<file path="src/rtl/tach_gen_pkg.sv">
// Shared types and constants for the tachometer pulse generator.
package tach_gen_pkg;

  typedef enum logic [1:0] {
    IDLE = 2'd0,
    RUN  = 2'd1,
    STOP = 2'd2
  } state_t;

  localparam int ACC_W       = 28;
  localparam int RPM_W       = 9;
  localparam int EDGE_W      = 16;
  localparam int DEFAULT_PPR = 360;
  localparam int INC_PER_RPM = DEFAULT_PPR / 30;

  // Toggles per second per RPM: 2 toggles/pulse * ppr/60 = ppr/30.
  function automatic int inc_per_rpm(input int ppr);
    return ppr / 30;
  endfunction

endpackage

</file>
<file path="src/rtl/clk_enable.sv">
// Single-cycle enable strobe every DIVISOR+1 clocks; first strobe DIVISOR+1 clocks after reset.
module clk_enable #(
  parameter int DIVISOR = 124_999
) (
  input  logic clk_in,
  input  logic reset_in,
  output logic enable_o
);

  localparam int CNT_W = (DIVISOR < 1) ? 1 : $clog2(DIVISOR + 1);

  logic [CNT_W-1:0] cnt_q;
  logic [CNT_W-1:0] cnt_d;

  assign enable_o = (cnt_q == CNT_W'(DIVISOR));

  always_comb begin
    cnt_d = cnt_q + CNT_W'(1);
    if (enable_o) begin
      cnt_d = '0;
    end
  end

  always_ff @(posedge clk_in or posedge reset_in) begin
    if (reset_in) begin
      cnt_q <= '0;
    end else begin
      cnt_q <= cnt_d;
    end
  end

endmodule

</file>
<file path="src/rtl/tachometer_pulse_generator.sv">
// Emulated 50%-duty tachometer: slew-limited RPM drives a phase accumulator
// whose overflow toggles the pulse, giving an exact long-run frequency.
module tachometer_pulse_generator
  import tach_gen_pkg::*;
#(
  parameter int CLK_HZ         = 125_000_000,
  parameter int PULSES_PER_REV = 360,
  parameter int MAX_RPM        = 500,
  parameter int RAMP_DIVISOR   = 124_999,
  parameter int RAMP_STEP      = 4
) (
  input  logic              clk_in,
  input  logic              reset_in,
  input  logic              enable_in,
  input  logic [RPM_W-1:0]  target_rpm_in,
  input  logic              target_valid_in,
  output logic              tachometer_pulse_out,
  output logic [RPM_W-1:0]  current_rpm_out,
  output logic              at_target_out,
  output logic [EDGE_W-1:0] edge_count_out
);

  localparam int              INC_RPM   = inc_per_rpm(PULSES_PER_REV);
  localparam logic [RPM_W-1:0] MAX_RPM_V = RPM_W'(MAX_RPM);
  localparam logic [RPM_W-1:0] STEP_V    = RPM_W'(RAMP_STEP);
  localparam logic [ACC_W:0]   CLK_HZ_V  = (ACC_W+1)'(CLK_HZ);

  state_t             state_q, state_d;
  logic [RPM_W-1:0]   target_q, target_d;
  logic [RPM_W-1:0]   current_q, current_d;
  logic [ACC_W-1:0]   acc_q, acc_d;
  logic               pulse_q, pulse_d;
  logic               at_target_q, at_target_d;
  logic [EDGE_W-1:0]  edge_q, edge_d;

  logic               ramp_tick;
  logic [RPM_W-1:0]   eff_target;
  logic [RPM_W-1:0]   diff;
  logic [ACC_W-1:0]   inc;
  logic [ACC_W:0]     sum;

  clk_enable #(
    .DIVISOR (RAMP_DIVISOR)
  ) u_ramp_tick (
    .clk_in   (clk_in),
    .reset_in (reset_in),
    .enable_o (ramp_tick)
  );

  assign eff_target = enable_in ? target_q : '0;

  // Ramp reads the registered target, so a strobe on a tick cycle waits a tick.
  always_comb begin
    target_d = target_q;
    if (target_valid_in) begin
      target_d = (target_rpm_in > MAX_RPM_V) ? MAX_RPM_V : target_rpm_in;
    end

    diff      = '0;
    current_d = current_q;
    if (ramp_tick) begin
      if (current_q < eff_target) begin
        diff      = eff_target - current_q;
        current_d = current_q + ((diff > STEP_V) ? STEP_V : diff);
      end else if (current_q > eff_target) begin
        diff      = current_q - eff_target;
        current_d = current_q - ((diff > STEP_V) ? STEP_V : diff);
      end
    end

    at_target_d = (current_d == (enable_in ? target_d : '0));
  end

  assign inc = ACC_W'(current_q) * ACC_W'(INC_RPM);
  assign sum = {1'b0, acc_q} + {1'b0, inc};

  always_comb begin
    state_d = state_q;
    acc_d   = acc_q;
    pulse_d = pulse_q;

    case (state_q)
      IDLE: begin
        acc_d   = '0;
        pulse_d = 1'b0;
        if (eff_target != '0) begin
          state_d = RUN;
        end
      end
      RUN, STOP: begin
        if (sum >= CLK_HZ_V) begin
          acc_d   = ACC_W'(sum - CLK_HZ_V);
          pulse_d = ~pulse_q;
        end else begin
          acc_d = sum[ACC_W-1:0];
        end

        if (state_q == RUN) begin
          if (eff_target == '0) begin
            state_d = STOP;
          end
        end else if (eff_target != '0) begin
          state_d = RUN;
        end else if (current_q == '0) begin
          // Park low so the next start begins with a clean rising edge.
          pulse_d = 1'b0;
          acc_d   = '0;
          state_d = IDLE;
        end
      end
      default: begin
        state_d = IDLE;
      end
    endcase

    edge_d = edge_q + EDGE_W'(pulse_d & ~pulse_q);
  end

  always_ff @(posedge clk_in or posedge reset_in) begin
    if (reset_in) begin
      state_q     <= IDLE;
      target_q    <= '0;
      current_q   <= '0;
      acc_q       <= '0;
      pulse_q     <= 1'b0;
      at_target_q <= 1'b0;
      edge_q      <= '0;
    end else begin
      state_q     <= state_d;
      target_q    <= target_d;
      current_q   <= current_d;
      acc_q       <= acc_d;
      pulse_q     <= pulse_d;
      at_target_q <= at_target_d;
      edge_q      <= edge_d;
    end
  end

  assign tachometer_pulse_out = pulse_q;
  assign current_rpm_out      = current_q;
  assign at_target_out        = at_target_q;
  assign edge_count_out       = edge_q;

endmodule

</file>
<file path="config.mk">
export PLATFORM = asap7
export DESIGN_NAME = tachometer_pulse_generator
export DESIGN_NICKNAME = d
export VERILOG_FILES = /design/src/rtl/tach_gen_pkg.sv /design/src/rtl/clk_enable.sv /design/src/rtl/tachometer_pulse_generator.sv
export SDC_FILE = /design/constraint.sdc
export NUM_CORES = 1
export LEC_CHECK = 0
export ABC_AREA = 0
export BUFFER_PORTS_ARGS = -buffer_cell BUFx2_ASAP7_75t_R
export CAP_MARGIN = 20
export CORE_AREA = 1.5 1.5 26.5 14.3
export CORNER = WC
export CTS_BUF_LIST = BUFx8_ASAP7_75t_R BUFx16f_ASAP7_75t_R
export CTS_CLUSTER_SIZE = 12
export DETAILED_ROUTE_END_ITERATION = 6
export DIE_AREA = 0 0 28 15.8
export GPL_TIMING_DRIVEN = 0
export PLACE_DENSITY = 0.62
export SYNTH_ARGS = -nofsm -noshare
export SYNTH_HDL_FRONTEND = slang
export SYNTH_SLANG_ARGS = --single-unit
</file>
<file path="constraint.sdc">
# times in ps, capacitances in fF
create_clock -name clk_in -period 1800 [get_ports clk_in]
set_clock_uncertainty 5 [all_clocks]
set_input_delay 90 -clock clk_in [delete_from_list [all_inputs] [get_ports clk_in]]
set_output_delay 90 -clock clk_in [all_outputs]
set_load 1 [all_outputs]
</file>
==> metrics.log <==
[metrics] outcome: completed
[metrics] Power Density: 971.8 mW/mm^2
[metrics] post-route insts no fill: 1,099
[metrics] overall die height: 15.80 um
[metrics] iteration count of the initial detailed-routing pass: 4
[metrics] ratio of routed vias to standard cells: 7.739
[metrics] routed wire length per instance: 2.237 um
[metrics] type of destination of the critical path: flop
[metrics] 1st-iter DRT viols: 238
[metrics] library cell used as clock root buffer: BUFx8
[metrics] gr usage total: 6.663%
[metrics] Worst Reg2Reg Path Length in Cells: 19
[metrics] number of storage elements in the synthesis netlist: 81
[metrics] number of post-CTS setup repair buffers: 0
[metrics] start point of the critical path: current_rpm_out[0]$_DFF_PP0_
[metrics] switching power of the nets: 0.00004789 W
[metrics] minimum period implied by the final worst setup slack: 1237 ps
[metrics] worst vdd rail ir drop: 0.0004186 V
[metrics] crit path to: at_target_out$_DFF_PP0_
[metrics] fraction of layout cells with a size suffix above 1: 33.76%
[metrics] internal cell power: 0.00007094 W
[metrics] total congestion overflow: 0
[metrics] RSZ-0062 raised after global routing: false
[metrics] placement row count: 46
[metrics] maximum fanout along the worst path: 10
[metrics] FMAX: 808.6 MHz
[metrics] Clock power frac: 27.9%
[metrics] Switching Fraction: 39.82%
[metrics] dominant cell by count in the synthesized netlist: INVx1
[metrics] r2r startpoint: current_rpm_out[0]$_DFF_PP0_
[metrics] chip width: 28 um
[metrics] Worst Setup Start Kind: flop
[metrics] first-pass GRT wire length: 3.890 mm
[metrics] Hold Buf Count CTS: 0
[metrics] number of global-route vias before repair: 7,792
[metrics] Port-buffer cells: 38
[metrics] compound-gate portion of the synthesized area: 24.77%
[metrics] top cells by instance count after synthesis: INVx1, DFFASRHQNx1, AO21x1
[metrics] weighted congestion at the end of routability-driven global placement: 0.5823
[metrics] Cell Area, Placed: 121.0 um^2
[metrics] pins over their slew limit: 0
[metrics] pin count of the biggest net entering global routing: 37
[metrics] clk sinks: 81
[metrics] post-route antenna net violation count: 0
[metrics] # nets final: 1,018
[metrics] Clock Latency Late Sink: 80 ps
[metrics] share of the yosys chip area belonging to registers: 27.58%
[metrics] cell types occupying the most area after synthesis: DFFASRHQNx1, XNOR2x2, AO21x1, AND2x2, NAND2x1
[metrics] number of CTS-inserted buffers: 9
[metrics] number of cells produced by synthesis: 871
[metrics] M3 wire length: 1.289 mm
[metrics] number of max-capacitance violations reported: 0
[metrics] fraction of synthesized cell area taken by the top area cell type: 27.58%
[metrics] category of the most critical setup path: flop to flop
[metrics] XOR/XNOR share of the synthesized area: 9.271%
[metrics] sum of M4 wire segment lengths after detailed routing: 165 um
[metrics] starting density of the core: 35.94%
[metrics] area share of fa/ha/maj cells after synthesis: 1.375%
[metrics] DP Cell Count: 1,083
[metrics] post-detailed-placement half-perimeter wirelength: 1.910 mm
[metrics] total routed wirelength: 2.458 mm
[metrics] quantity of gates resized following cts: 0
[metrics] area of the mapped netlist: 111.3 um^2
[metrics] actual transition at the worst max-transition pin: 149.7 ps
[metrics] Unique masters post-synth: 46
[metrics] CTS H-tree depth: 3
[metrics] Max Buffers Root-to-Sink: 2
[metrics] Finished Cell Area: 123.8 um^2
[metrics] proportion of power drawn by flip-flops and latches: 29.6%
[metrics] Data required, critical path: 1846 ps
[metrics] setup slack, reg-to-reg: 563 ps
[metrics] smallest hold slack: 21.77 ps
[metrics] clock tree from TritonCTS: built
[metrics] number of ports placed on the die boundary: 40
[metrics] Core Box Area: 309.9 um^2
[metrics] Static Leakage: 1439 nW
[metrics] M2 wire length: 952 um
[metrics] worst hold path class: primary input to async pin
[metrics] share of synthesized cell area in and, or, nand and nor gates: 29.54%
[metrics] Clk pin slew, worst setup/hold paths: 28 ps
[metrics] number of remaining DRC errors: 0
[metrics] Arrival @ worst endpoint: 1283 ps
[metrics] total number of vias: 8,505
[metrics] area added between synthesis and finish: 11.14%
[metrics] cell taking the most area after synthesis: DFFASRHQNx1
[metrics] summed negative setup slack over all endpoints: 0 ps
[metrics] Syn. warnings: 1
[metrics] Slew HR: 53.22%
[metrics] Final Hold Vio Count: 0
[metrics] floorplan die area: 442.4 um^2
[metrics] capture point of the worst reg-to-reg path: at_target_out$_DFF_PP0_
[metrics] Period Utilization, post-route: 68.71%
[metrics] final core utilization: 39.94%
[metrics] fraction of registers with async set or reset after synthesis: 100.0%
[metrics] post-synthesis area per instance: 0.1278 um^2
[metrics] main combinational cell family by area after synthesis: simple AND/OR/NAND/NOR gates
[metrics] number of setup violations in the final report: 0
[metrics] part of the power in combinational logic: 42.5%
[metrics] count of antenna diodes in the layout: 0
[metrics] dominant synthesized flop cell: DFFASRHQNx1
## routing by layer
layer  vias to the layer above  share of wire (%)  track usage [%]
M4                          50                6.7            1.175
M1                        3249                  -                -
M7                           -                  0                0
M3                         442                 52            14.80
M5                           0                2.0            1.159
M2                        4764                 39            14.84
M6                           0                  0                0
## cells by family after synthesis
kind of cell	count (synthesis)
other	1
AO/OA/AOI/OAI	226
flip-flops	81
buffers and inverters	141
adder cells (fa/ha/maj)	10
XOR/XNOR	64
AND/OR/NAND/NOR	348
## cells in the final DEF (no fill, tap or decap), types with 23 or more instances in the layout
master | Yosys | layout
AND2x2 | 56 | 56
AND3x1 | 39 | 39
AO21x1 | 59 | 59
BUFx2 | 36 | 74
DFFASRHQNx1 | 81 | 81
INVx1 | 84 | 83
NAND2x1 | 52 | 52
NOR2x1 | 47 | 47
OA211x2 | 23 | 23
OA21x2 | 32 | 32
OR2x2 | 23 | 23
OR3x1 | 48 | 48
OR4x1 | 30 | 30
TIEHIx1 | 1 | 81
XNOR2x2 | 49 | 49
## state kept, by name, indices dropped and copies added (netlist names)
| register | cells |
|---|---|
| acc_q | 26 |
| at_target_out | 1 |
| current_rpm_out | 9 |
| edge_count_out | 16 |
| state_q | 2 |
| tachometer_pulse_out | 1 |
| target_q | 9 |
| u_ramp_tick.cnt_q | 17 |
## worst min path at each step
stage	start	to	cells past startpoint
6_report	reset_in	edge_count_out[0]$_DFF_PP0_	2
5_1_grt	reset_in	edge_count_out[0]$_DFF_PP0_	2
4_1_cts	reset_in	edge_count_out[0]$_DFF_PP0_	2
3_3_place_gp	u_ramp_tick.cnt_q[0]$_DFF_PP0_	u_ramp_tick.cnt_q[0]$_DFF_PP0_	0
3_5_place_dp	acc_q[4]$_DFFE_PP0P_	acc_q[4]$_DFFE_PP0P_	1
2_1_floorplan	u_ramp_tick.cnt_q[0]$_DFF_PP0_	u_ramp_tick.cnt_q[0]$_DFF_PP0_	0
## metrics by stage
stage | total power [W] | setup WS, ps
after floorplan | 0.00008074 | 658.6
after global placement | 0.00008622 | 573.4
after detailed placement | 0.00008694 | 571.9
after CTS | 0.0001207 | 570.3
after global routing | 0.0001247 | 537.1
final | 0.0001203 | 563.3
## critical path, stage by stage (launching register included)
cell and delay [ps]:
DFFASRHQNx1 128, BUFx2 73, OA211x2 78, OA21x2 40, BUFx3 38, FAx1 79, NOR2x1 46, MAJx2 49
AO32x1 59, OA211x2 73, OR4x1 62, AND5x1 40, OA211x2 64, AO21x1 62, OR5x1 78, AO21x1 38
XNOR2x2 45, XNOR2x2 45, AND5x1 52, AND4x1 46
## layout make-up
cell class	count	area [um^2]
fill	1522	186.1
multi-input combinational	648	72.33
sequential	81	30.71
buffer	52	4.287
inverter	89	4.024
tie	81	3.543
timing repair buffer	40	3.412
tap	92	2.683
clock buffer	10	1.750
clock inverter	6	1.021
## power by group through the flow
stage	Sequential, W	Combinational [W]	Clock, W
after global routing	0.0000358	0.0000534	0.0000354
after CTS	0.0000356	0.0000507	0.0000343
after floorplan	0.0000359	0.0000448	0
after global placement	0.0000365	0.0000498	0
final	0.0000356	0.0000511	0.0000336
after detailed placement	0.0000363	0.0000506	0
No activity file was read; power rests on OpenSTA's default activity.
